<file path="src/rtl/instruction_fetch_unit_pkg.sv">
// Shared types and constants for the instruction fetch unit and its clients.
package instruction_fetch_unit_pkg;

    localparam int                WORD_W        = 32;
    localparam int                DEFAULT_DEPTH = 4;
    localparam logic [WORD_W-1:0] RESET_PC      = 32'h0;

    // FILL: nothing buffered and nothing in flight; RUN: otherwise.
    typedef enum logic {
        ST_FILL = 1'b0,
        ST_RUN  = 1'b1
    } ifu_state_e;

    // One prefetch buffer entry: the word and the address it came from.
    typedef struct packed {
        logic [WORD_W-1:0] pc;
        logic [WORD_W-1:0] word;
    } fetch_entry_t;

endpackage

</file>
<file path="src/rtl/instruction_fetch_unit_if.sv">
// Bundles the RAM read port, the redirect input and the decode handshake.
interface instruction_fetch_unit_if;
    import instruction_fetch_unit_pkg::*;

    logic [WORD_W-1:0] mem_a;
    logic              mem_rw;
    logic              mem_rd;
    logic [WORD_W-1:0] mem_dout;
    logic              br_valid;
    logic [WORD_W-1:0] br_target;
    logic              instr_valid;
    logic              instr_ready;
    logic [WORD_W-1:0] instr;
    logic [WORD_W-1:0] instr_pc;

    // Fetch unit side.
    modport master (
        output mem_a, mem_rw, mem_rd, instr_valid, instr, instr_pc,
        input  mem_dout, br_valid, br_target, instr_ready
    );

    // Memory / execute / decode side.
    modport slave (
        input  mem_a, mem_rw, mem_rd, instr_valid, instr, instr_pc,
        output mem_dout, br_valid, br_target, instr_ready
    );

endinterface

</file>
<file path="src/rtl/instruction_fetch_unit_fifo.sv">
// Prefetch buffer: DEPTH entries of {pc, word}, flush has priority over push/pop.
module instruction_fifo
    import instruction_fetch_unit_pkg::*;
#(
    parameter int DEPTH = DEFAULT_DEPTH
) (
    input  logic                   clk,
    input  logic                   rst,
    input  logic                   push_i,
    input  fetch_entry_t           push_data_i,
    input  logic                   pop_i,
    input  logic                   flush_i,
    output fetch_entry_t           head_o,
    output logic [$clog2(DEPTH):0] count_o
);

    localparam int AW = $clog2(DEPTH);
    localparam int CW = AW + 1;

    fetch_entry_t  mem_q [DEPTH];
    logic [AW-1:0] wr_ptr_q;
    logic [AW-1:0] rd_ptr_q;
    logic [CW-1:0] count_q;
    logic          do_pop;
    logic          do_push;

    // A push into a full buffer is accepted when the head leaves in the same cycle.
    assign do_pop  = pop_i && (count_q != '0);
    assign do_push = push_i && ((count_q != CW'(DEPTH)) || do_pop);

    // Pointer and occupancy bookkeeping; pointers wrap naturally since DEPTH is a power of two.
    always_ff @(posedge clk) begin
        if (rst || flush_i) begin
            wr_ptr_q <= '0;
            rd_ptr_q <= '0;
            count_q  <= '0;
        end else begin
            if (do_push) wr_ptr_q <= wr_ptr_q + 1'b1;
            if (do_pop)  rd_ptr_q <= rd_ptr_q + 1'b1;
            count_q <= count_q + CW'(do_push) - CW'(do_pop);
        end
    end

    // Entry storage carries data only, so it is never reset.
    always_ff @(posedge clk) begin
        if (do_push) mem_q[wr_ptr_q] <= push_data_i;
    end

    assign head_o  = mem_q[rd_ptr_q];
    assign count_o = count_q;

endmodule

</file>
<file path="src/rtl/instruction_fetch_unit.sv">
// Instruction fetch unit: word-addressed prefetcher in front of a 1-cycle RAM,
// with a small buffer toward decode and a redirect input from execute.
module instruction_fetch_unit #(
    parameter int                                              DEPTH    = instruction_fetch_unit_pkg::DEFAULT_DEPTH,
    parameter logic [instruction_fetch_unit_pkg::WORD_W-1:0] RESET_PC = instruction_fetch_unit_pkg::RESET_PC
) (
    input  logic                        clk,
    input  logic                        rst,
    instruction_fetch_unit_if.master    bus
);
    import instruction_fetch_unit_pkg::*;

    localparam int CW = $clog2(DEPTH) + 1;
    localparam int OW = CW + 1;

    ifu_state_e        state_q;
    logic [WORD_W-1:0] pc_q;
    logic [WORD_W-1:0] inflight_pc_q;
    logic              inflight_q;
    logic [CW-1:0]     fifo_count;
    fetch_entry_t      head;
    fetch_entry_t      push_data;
    logic              pop;
    logic              push;
    logic              issue;
    logic [OW-1:0]     occupancy;
    logic [OW-1:0]     count_after;

    // A pop offered alongside a redirect is voided by the flush inside the buffer.
    assign pop  = bus.instr_valid & bus.instr_ready;
    // The response arriving during a redirect belongs to the old stream and is dropped.
    assign push = inflight_q & ~bus.br_valid;

    // Slots already promised (buffered + in flight) minus the one leaving now.
    assign occupancy   = OW'(fifo_count) + OW'(inflight_q) - OW'(pop);
    assign issue       = ~rst & ~bus.br_valid & (occupancy < OW'(DEPTH));
    assign count_after = OW'(fifo_count) + OW'(push) - OW'(pop);

    assign push_data = '{pc: inflight_pc_q, word: bus.mem_dout};

    instruction_fifo #(
        .DEPTH (DEPTH)
    ) u_fifo (
        .clk         (clk),
        .rst         (rst),
        .push_i      (push),
        .push_data_i (push_data),
        .pop_i       (pop),
        .flush_i     (bus.br_valid),
        .head_o      (head),
        .count_o     (fifo_count)
    );

    // Fetch PC, in-flight flag and FILL/RUN state advance together.
    always_ff @(posedge clk) begin
        if (rst) begin
            pc_q       <= RESET_PC;
            inflight_q <= 1'b0;
            state_q    <= ST_FILL;
        end else begin
            inflight_q <= issue;
            if (bus.br_valid) begin
                pc_q <= bus.br_target;
            end else if (issue) begin
                pc_q <= pc_q + WORD_W'(1);
            end
            case (state_q)
                ST_FILL: if (issue) state_q <= ST_RUN;
                ST_RUN:  if (bus.br_valid || ((count_after == '0) && !issue)) state_q <= ST_FILL;
                default: state_q <= ST_FILL;
            endcase
        end
    end

    // Address tag for the response that returns next cycle.
    always_ff @(posedge clk) begin
        if (issue) inflight_pc_q <= pc_q;
    end

    assign bus.mem_a       = pc_q;
    assign bus.mem_rw      = 1'b0;
    assign bus.mem_rd      = issue;
    assign bus.instr_valid = (fifo_count != '0) & ~rst;
    assign bus.instr       = head.word;
    assign bus.instr_pc    = head.pc;

endmodule

</file>
<file path="src/flat_wrapper.sv">
// flat-port wrapper written by rule: the top's interface ports become plain ports
module instruction_fetch_unit_flat import instruction_fetch_unit_pkg::*;
#(
    parameter int                                              DEPTH    = instruction_fetch_unit_pkg::DEFAULT_DEPTH,
    parameter logic [instruction_fetch_unit_pkg::WORD_W-1:0] RESET_PC = instruction_fetch_unit_pkg::RESET_PC
)
  (clk, rst, bus_mem_a, bus_mem_rw, bus_mem_rd, bus_instr_valid, bus_instr, bus_instr_pc, bus_mem_dout, bus_br_valid, bus_br_target, bus_instr_ready);
  instruction_fetch_unit_if bus_i ();
  input  logic clk;
  input  logic rst;
  output wire logic [$bits(bus_i.mem_a)-1:0] bus_mem_a;
  output wire logic [$bits(bus_i.mem_rw)-1:0] bus_mem_rw;
  output wire logic [$bits(bus_i.mem_rd)-1:0] bus_mem_rd;
  output wire logic [$bits(bus_i.instr_valid)-1:0] bus_instr_valid;
  output wire logic [$bits(bus_i.instr)-1:0] bus_instr;
  output wire logic [$bits(bus_i.instr_pc)-1:0] bus_instr_pc;
  input wire logic [$bits(bus_i.mem_dout)-1:0] bus_mem_dout;
  input wire logic [$bits(bus_i.br_valid)-1:0] bus_br_valid;
  input wire logic [$bits(bus_i.br_target)-1:0] bus_br_target;
  input wire logic [$bits(bus_i.instr_ready)-1:0] bus_instr_ready;
  assign bus_mem_a = bus_i.mem_a;
  assign bus_mem_rw = bus_i.mem_rw;
  assign bus_mem_rd = bus_i.mem_rd;
  assign bus_instr_valid = bus_i.instr_valid;
  assign bus_instr = bus_i.instr;
  assign bus_instr_pc = bus_i.instr_pc;
  assign bus_i.mem_dout = bus_mem_dout;
  assign bus_i.br_valid = bus_br_valid;
  assign bus_i.br_target = bus_br_target;
  assign bus_i.instr_ready = bus_instr_ready;
  instruction_fetch_unit #(.DEPTH(DEPTH), .RESET_PC(RESET_PC)) u_core (.clk(clk), .rst(rst), .bus(bus_i));
endmodule
</file>
<file path="config.mk">
export PLATFORM = ihp-sg13g2
export DESIGN_NAME = instruction_fetch_unit_flat
export DESIGN_NICKNAME = d
export VERILOG_FILES = /design/src/rtl/instruction_fetch_unit_pkg.sv /design/src/rtl/instruction_fetch_unit_if.sv /design/src/rtl/instruction_fetch_unit_fifo.sv /design/src/rtl/instruction_fetch_unit.sv /design/src/flat_wrapper.sv
export SDC_FILE = /design/constraint.sdc
export NUM_CORES = 1
export LEC_CHECK = 0
export ABC_AREA = 0
export CORE_MARGIN = 22
export CORE_UTILIZATION = 67
export CTS_CLUSTER_SIZE = 8
export DETAILED_ROUTE_END_ITERATION = 12
export DONT_BUFFER_PORTS = 1
export PLACE_DENSITY = 0.87
export SLEW_MARGIN = 20
export SYNTH_ARGS = -nofsm -noshare
export SYNTH_HDL_FRONTEND = slang
export SYNTH_SLANG_ARGS = --single-unit
</file>
<file path="constraint.sdc">
create_clock -name clk -period 3.8 [get_ports clk]
set_input_delay 1.14 -clock clk [delete_from_list [all_inputs] [get_ports clk]]
set_output_delay 1.14 -clock clk [all_outputs]
set_load 0.01 [all_outputs]
</file>
==> flow_summary.ini, run 1 <==
[run_status]
status = complete, no violations

[cells_and_area]
nFillCells = 1392
area_growth_pct = 15.6
layout-drive-gt1-share_pct = 5.11
nets = 1491
antenna_cells = 0

[sta]
drv_fanout = 0
rsz0062_at_grt = no
hold_viol_final = 0
setup_viol = 0
drv_slew = 0
fin_crit_ns = 3.18
setup_tns_ns = 0
post-route-period-util_pct = 83.6
worst_pin_slew_ns = 0.462
worst_clock_skew_ns = 0.00730
slew-limit-headroom_pct = 81.6
fmax_mhz = 315
whs_ns = 0.314

[critical_path]
crit_fanout = 22
cpPeakStageDelay_ns = 0.19
worstPathRequired_ns = 2.66
critPathArrivalTime_ns = 2.04
path_class = in -> out
crit_family = compound AO/OA/AOI/OAI gates
worst_r2r_startpoint = u_core.u_fifo.count_o[0]
r2r_cells = 9
reg2reg_setup_slack_ns = 1.85
critPathSlowestCell = nand2b_1
startpoint_type = input pin
end_kind = primary output
rr_endpoint = u_core.u_fifo.mem_q[1][38]
worst-path-buf-inv = 2
path_cells = nand2b_1, o21ai_1, buf_1, a21o_2, nand2b_2, inv_1

[global_route]
gr-usage-all-layers_pct = 10.0
grt_pass1_wl_um = 71900
grt_overflow = 0
antenna_found_initial = 0
grt_pass1_vias = 9526
grt_max_degree = 31

[power_and_ir_drop]
seqPwrFrac_pct = 59.7
clkPwrFrac_pct = 35.0
power_frac_comb_pct = 5.3
leakage_nw = 779
p_int_mw = 7.34
swShare_pct = 15.5
ir_drop_mv = 2.93
powerDensity_nw_per_um2 = 271
power_switching_mw = 1.35

[detailed_routing]
vias_per_cell = 6.13
via_count = 8754
drc_errors = 0
wire_per_inst_um = 32.5
wl_um = 46400
antenna_left = 0
dr.pass1.iters = 4
drt_iter0_markers = 443

[clock_network]
post-cts-setup-buffers = 0
cts_tree = built
clockBufferDepth = 3
clock-sinks = 330
cts_hold_buf = 0
clk_latency_ns = 0.31
clkTransAtPathRegs_ns = 0.03
numCtsBuffers = 51
h-tree-depth = 3
root_buffer = buf_8
postCtsResizedCells = 0

[floorplan]
core-area_um2 = 40700
rows = 53
io_pins = 167
die_w_um = 247
floorplan.initialDensity_pct = 68.2
die_h_um = 247
die-area_um2 = 61200
tap_cells = 0

[place]
dp_hpwl_um = 34700
gp_congestion = 0.558
portBuffers = 0

[synth]
synth_compound_area_share_pct = 2.20
synth_xor_area_share_pct = 0.785
synth.yosys.seq_area_share_pct = 58.3
avgSynthCellArea_um2 = 27.0
synth-seq-cells = 330
netlist-cell-type-count = 40
ys_warn_count = 1
syn_inst = 1027
synthesis.area_um2 = 27700
synth.mux.area_fraction_pct = 28.0
synth_comb_area_leader = multiplexers
synthSimpleGateAreaFrac_pct = 6.27

[hold_path]
hold_depth = 1
min_delay_worst_endpoint = u_core.u_fifo.mem_q[3][17]
min-delay-start = u_core.u_fifo.mem_q[3][17]
hold_class = reg -> reg

[run]
maxCapViolations = 0
-- synth_stat cells, drive strengths merged --
master / count / area share [%]
and4: 23 / 1.2
nor3: 18 / 0.64
nand3: 16 / 0.52
and3: 12 / 0.55
a21oi: 35 / 1.2
o21ai: 24 / 0.79
tiehi: 1 / 0.026
tielo: 1 / 0.026
mux2: 293 / 19
a221oi: 2 / 0.10
nor4: 5 / 0.24
buf: 80 / 4.3
nand3b: 1 / 0.046
nand2: 18 / 0.48
xor2: 11 / 0.58
or3: 3 / 0.14
and2: 11 / 0.36
nor2b: 10 / 0.34
or2: 17 / 0.56
dfrbpq: 330 / 58
mux4: 64 / 8.8
xnor2: 4 / 0.21
nand4: 13 / 0.51
nand2b: 3 / 0.12
or4: 1 / 0.052
inv: 9 / 0.18
nor2: 19 / 0.51
a21o: 3 / 0.14
-- sequential cells by signal, summed over array words and instances, names as in the netlist, named ones only --
name                    count
u_core.u_fifo.mem_q       256
u_core.bus.mem_a           32
u_core.inflight_pc_q       32
u_core.u_fifo.count_o       3
u_core.u_fifo.rd_ptr_q      2
u_core.u_fifo.wr_ptr_q      2
u_core.inflight_q           1
-- routing by layer --
layer	vias to the layer above	global-route usage, %	wire length (µm)
Metal1	4595	-	-
Metal2	4028	25.6	25500
Metal3	129	15.6	20300
Metal4	2	0.0644	632
Metal5	-	0	1
-- how the worst max path moves through the flow --
stage	cells after the start	from	end	slack, ns
3_3_place_gp	6	rst	bus_mem_rd	0.64
3_5_place_dp	6	rst	bus_mem_rd	0.59
2_1_floorplan	8	rst	bus_mem_rd	0.74
6_report	6	rst	bus_mem_rd	0.62
5_1_grt	6	rst	bus_mem_rd	0.51
4_1_cts	6	rst	bus_mem_rd	0.58
-- cells in the final DEF, fill, tap and decap left out, types with 16 or more instances in the layout --
cell type    n
buf_16      49
mux2_1     293
and4_1      23
nand2_1     17
a21oi_1     34
dfrbpq_1   330
nand3_1     16
o21ai_1     24
nor3_1      16
nor2_1      18
tiehi      330
mux4_1      64
or2_1       17
buf_1       88
-- per-stage QoR --
stage	setup slack (ns)	util (%)	instance area, µm²	total power [mW]	cells
final	0.622	78.8	32100	8.69	1428
after global placement	0.644	72.8	29600	5.66	1369
after floorplan	0.742	-	30100	5.56	1356
after CTS	0.585	78.8	32100	8.72	1428
after global routing	0.512	78.8	32100	8.90	1428
after detailed placement	0.594	72.9	29600	5.69	1370
-- kinds of logic (layout without fill, tap and decap cells) --
logic type / after synthesis / after routing
AOI/OAI and AO/OA: 64 / 64
xor gates and xnor gates: 15 / 15
buffers and inverters: 89 / 161
DFF: 330 / 330
muxes: 357 / 357
other: 2 / 331
and+or+nand+nor: 170 / 170
-- power by group through the flow --
stage	Clock, mW	Combinational [mW]	Sequential [mW]
2_1_floorplan	0	0.397	5.17
3_3_place_gp	0	0.445	5.22
3_5_place_dp	0	0.456	5.23
4_1_cts	3.06	0.461	5.20
5_1_grt	3.17	0.504	5.22
6_report	3.04	0.457	5.19
-- worst reg2reg max path, stage delays in order (launching register included) --
cell	delay (ns)
dfrbpq_1	0.20
buf_1	0.15
nor2_1	0.08
nand3_1	0.17
nand3_1	0.11
or2_1	0.22
buf_2	0.16
buf_1	0.21
buf_1	0.31
mux2_1	0.23
-- layout make-up --
type	instances	area [µm²]	share of cell area [%]
Timing Repair Buffer	94	699	2.18
Multi-Input combinational cell	606	10300	32.2
Inverter	9	49.0	0.153
Clock buffer	58	2430	7.59
Sequential cell	330	16200	50.4
Tie cell	331	2400	7.49
Power figures use the tool's default switching activity.
==> run 2, diff against run 1 <==
CORE_UTILIZATION = 56   (was 67)
PLACE_DENSITY = 0.77   (was 0.87)
clock period = 2.7 ns   (was 3.8 ns; I/O delays follow)
==> run 2 against run 1 <==
Against the previous run:
- hold slack about the same
- cell count increased by 0.35%
- clock skew increased by 0.0052 ns
- non-clock buffer count increased by 5
- routed wire length decreased by 1.3%
- core utilization decreased by 13 points
- worst setup slack got worse by 0.29 ns
- via count decreased by 2.4%
- global-route usage decreased by 1.6 points
- critical endpoint unchanged
==> flow_summary.ini, run 2 (same netlist as run 1, synthesis figures left out) <==
[clock_network]
cts_hold_buf = 0
numCtsBuffers = 51
cts_tree = built
root_buffer = buf_8
post-cts-setup-buffers = 0
h-tree-depth = 3
clk_latency_ns = 0.32
postCtsResizedCells = 0
clockBufferDepth = 3
clkTransAtPathRegs_ns = 0.02
clock-sinks = 330

[detailed_routing]
wl_um = 45800
wire_per_inst_um = 32.0
drc_errors = 0
antenna_left = 0
drt_iter0_markers = 274
via_count = 8544
vias_per_cell = 5.96
dr.pass1.iters = 4

[sta]
setup_tns_ns = 0
hold_viol_final = 0
worst_clock_skew_ns = 0.0124
fmax_mhz = 422
whs_ns = 0.314
post-route-period-util_pct = 87.8
worst_pin_slew_ns = 0.342
drv_slew = 0
drv_fanout = 0
rsz0062_at_grt = no
fin_crit_ns = 2.37
setup_viol = 0
slew-limit-headroom_pct = 86.3

[cells_and_area]
antenna_cells = 0
seqCellArea_um2 = 16200
nets = 1496
nFillCells = 2084
area_growth_pct = 16.0
largest_reg_flops = 256
layout-drive-gt1-share_pct = 6.14
multi_input_area_um2 = 10300
instances_no_fill = 1433
mostFrequentLayoutCells = dfrbpq_1, tiehi, mux2_1, buf_1, mux4_1
regMostFlops = u_core.u_fifo.mem_q

[floorplan]
die_w_um = 267
core-area_um2 = 48700
die_h_um = 267
tap_cells = 0
floorplan.initialDensity_pct = 56.9
io_pins = 167
rows = 58
die-area_um2 = 71000

[critical_path]
startpoint_type = input pin
end_kind = primary output
path_cells = nand2b_1, o21ai_1, a21o_2, nand2b_2, inv_1
cpPeakStageDelay_ns = 0.19
worstPathRequired_ns = 1.89
critPathArrivalTime_ns = 1.56
worst-path-buf-inv = 1
crit_family = compound AO/OA/AOI/OAI gates
critPathSlowestCell = nand2b_1
crit_fanout = 22
path_class = in -> out

[run_status]
status = complete, no violations

[global_route]
grt_pass1_wl_um = 70500
grt_overflow = 0
grt_pass1_vias = 9482
gr-usage-all-layers_pct = 8.40
antenna_found_initial = 0
grt_max_degree = 31

[power_and_ir_drop]
ir_drop_mv = 5.31
powerDensity_nw_per_um2 = 380
leakage_nw = 1270

[run]
maxCapViolations = 0

[place]
dp_cells = 1375
dp_hpwl_um = 34900
gp_congestion = 0.553
portBuffers = 0

[hold_path]
hold_class = reg -> reg
==> run 2: changes by cell type in the layout (fill, tap and decap cells not counted), sizes merged <==
cell  before  now
buf      152  157
==> run 2: where the power goes <==
group | switching (mW) | internal, mW | total [mW]
clock | 1.42 | 2.87 | 4.29
sequential | 0.198 | 7.11 | 7.30
combinational | 0.273 | 0.362 | 0.636
==> run 2: worst paths after layout <==
kind	start	end	slack, ns	cells after the start
setup reg to reg	u_core.u_fifo.count_o[0]	u_core.u_fifo.mem_q[1][21]	0.93	9
setup / recovery	rst	bus_mem_rd	0.33	5
hold reg to reg	u_core.u_fifo.mem_q[2][0]	u_core.u_fifo.mem_q[2][0]	0.31	1
hold / removal	u_core.u_fifo.mem_q[2][0]	u_core.u_fifo.mem_q[2][0]	0.31	1
==> run 2: through the flow <==
| step | power, mW | setup WS (ns) | area, µm² | utilization, % |
|---|---|---|---|---|
| 2_1_floorplan | 7.83 | 0.302 | 30100 | - |
| 3_3_place_gp | 7.98 | 0.341 | 29700 | 61.0 |
| 3_5_place_dp | 8.00 | 0.305 | 29700 | 61.0 |
| 4_1_cts | 12.3 | 0.299 | 32200 | 66.0 |
| 5_1_grt | 12.5 | 0.210 | 32200 | 66.0 |
| 6_report | 12.2 | 0.330 | 32200 | 66.0 |
==> run 2: final cells by class <==
type | count | share of cell area, %
multi-input cells | 606 | 32.1
tie cells | 331 | 7.47
inverters | 9 | 0.152
clock buffers | 58 | 7.57
flip-flops and latches | 330 | 50.2
repair buffers | 99 | 2.49
==> run 2: worst reg2reg max path: cells and delay by family (launching register included) <==
| family | cells | stage delay, ns |
|---|---|---|
| buffers and inverters | 4 | 0.65 |
| and+or+nand+nor | 4 | 0.58 |
| muxes | 1 | 0.23 |
| DFF | 1 | 0.19 |
==> run 2: per-layer routing <==
metal   wire length, µm  GRT usage (%)
Metal2            24400           20.3
Metal3            21100           13.9
Metal4              321              0
Metal5                0              0
==> run 3, diff against run 2 <==
RECOVER_POWER = 100   (was default)
==> run 3 against run 2 <==
Against the previous run:
- sequential share of layout area rose by 0.15 points
- hold slack hardly changed
- sequential power about the same
- maximum frequency shrank 3.8%
- routed wire length about the same
- global-route usage unchanged
- register-to-register slack worse by 0.28 ns
- critical path type is now reg -> out
- critical endpoint is now bus_instr_pc[29]
==> flow_summary.ini, run 3 (same netlist as run 1, synthesis figures left out) <==
[sta]
fmax_mhz = 406
whs_ns = 0.314
hold_viol_final = 0
drv_slew = 0
post-route-period-util_pct = 91.3
worst_pin_slew_ns = 0.480
setup_ws_ns = 0.236
setup_viol = 0
worst_clock_skew_ns = 0.0119
slew-limit-headroom_pct = 80.9
setup_tns_ns = 0
rsz0062_at_grt = no
drv_fanout = 0
fin_crit_ns = 2.46

[place]
post-place-ws_ns = 0.305
gp_congestion = 0.553
portBuffers = 0
dp_hpwl_um = 34900

[detailed_routing]
drt_iter0_markers = 313
drc_errors = 0
via_count = 8573
wire_per_inst_um = 32.0
vias_per_cell = 5.98
wl_um = 45800
antenna_left = 0
dr.pass1.iters = 4

[clock_network]
clkTransAtPathRegs_ns = 0.03
clock-sinks = 330
post-cts-setup-buffers = 0
root_buffer = buf_8
numCtsBuffers = 51
postCtsResizedCells = 0
cts_hold_buf = 0
cts_tree = built
clockBufferDepth = 3
h-tree-depth = 3
clk_latency_ns = 0.32

[hold_path]
hold_class = reg -> reg
hold_depth = 1

[critical_path]
critPathSlowestCell = buf_1
worstPathRequired_ns = 1.89
critPathArrivalTime_ns = 1.65
startpoint_type = flop
crit_family = buffers and inverters
cp.depth = 3
worst-path-buf-inv = 2
crit_fanout = 8
path_class = reg -> out
cpPeakStageDelay_ns = 0.38
end_kind = primary output
r2r_cells = 9
path_cells = buf_1, buf_2, mux4_1

[run_status]
status = complete, no violations

[cells_and_area]
area_growth_pct = 15.7
antenna_cells = 0
nFillCells = 2096
largest_reg_flops = 256
seqCellArea_um2 = 16200
multi_input_area_um2 = 10300
regMostFlops = u_core.u_fifo.mem_q
mostFrequentLayoutCells = dfrbpq_1, tiehi, mux2_1, buf_1, mux4_1
nets = 1496
layout-drive-gt1-share_pct = 4.68
final_util_pct = 65.8

[floorplan]
io_pins = 167
die_h_um = 267
tap_cells = 0
die_w_um = 267
die-area_um2 = 71000
rows = 58
core-area_um2 = 48700
floorplan.initialDensity_pct = 56.9

[global_route]
grt_overflow = 0
grt_pass1_wl_um = 70500
antenna_found_initial = 0
grt_pass1_vias = 9482
grt_max_degree = 31
gr-usage-all-layers_pct = 8.40

[power_and_ir_drop]
powerDensity_nw_per_um2 = 381
power_mw = 12.2
ir_drop_mv = 5.31
leakage_nw = 1270

[run]
maxCapViolations = 0
[run 3: cell types whose count changed in the layout (fill, tap and decap cells not counted), moves of 2 or more]
cell	previous run	this run
buf_4	3	0
buf_2	16	3
buf_8	11	9
buf_1	78	96
nor3_1	16	18
nor3_2	2	0
[run 3: layer usage]
layer	global-route usage, %	wire (µm)
Metal5	0	0
Metal4	0	508
Metal3	13.9	21100
Metal2	20.3	24200
[run 3: through the flow]
step                      cells  cell area (µm²)
after floorplan            1356            30100
after global placement     1374            29700
after detailed placement   1375            29700
after CTS                  1433            32200
after global routing       1433            32100
final                      1433            32100
[run 3: path summary, 6_finish.rpt]
check	startpoint	endpoint	slack, ns
setup / recovery	flop	bus_instr_pc[29]	0.24
hold reg to reg	u_core.u_fifo.mem_q[2][0]	u_core.u_fifo.mem_q[2][0]	0.31
hold / removal	u_core.u_fifo.mem_q[2][0]	u_core.u_fifo.mem_q[2][0]	0.31
setup reg to reg	u_core.u_fifo.count_o[0]	u_core.u_fifo.mem_q[1][49]	0.65
[run 3: power breakdown]
| group | internal [mW] | switching, mW |
|---|---|---|
| logic | 0.361 | 0.273 |
| clock network | 2.87 | 1.42 |
| registers | 7.11 | 0.197 |
[run 3: final cells by class]
type,instances,share of cell area [%]
tie cells,331,7.49
clock buffers,58,7.59
inverters,9,0.153
flip-flops and latches,330,50.4
repair buffers,99,2.26
multi-input cells,606,32.1
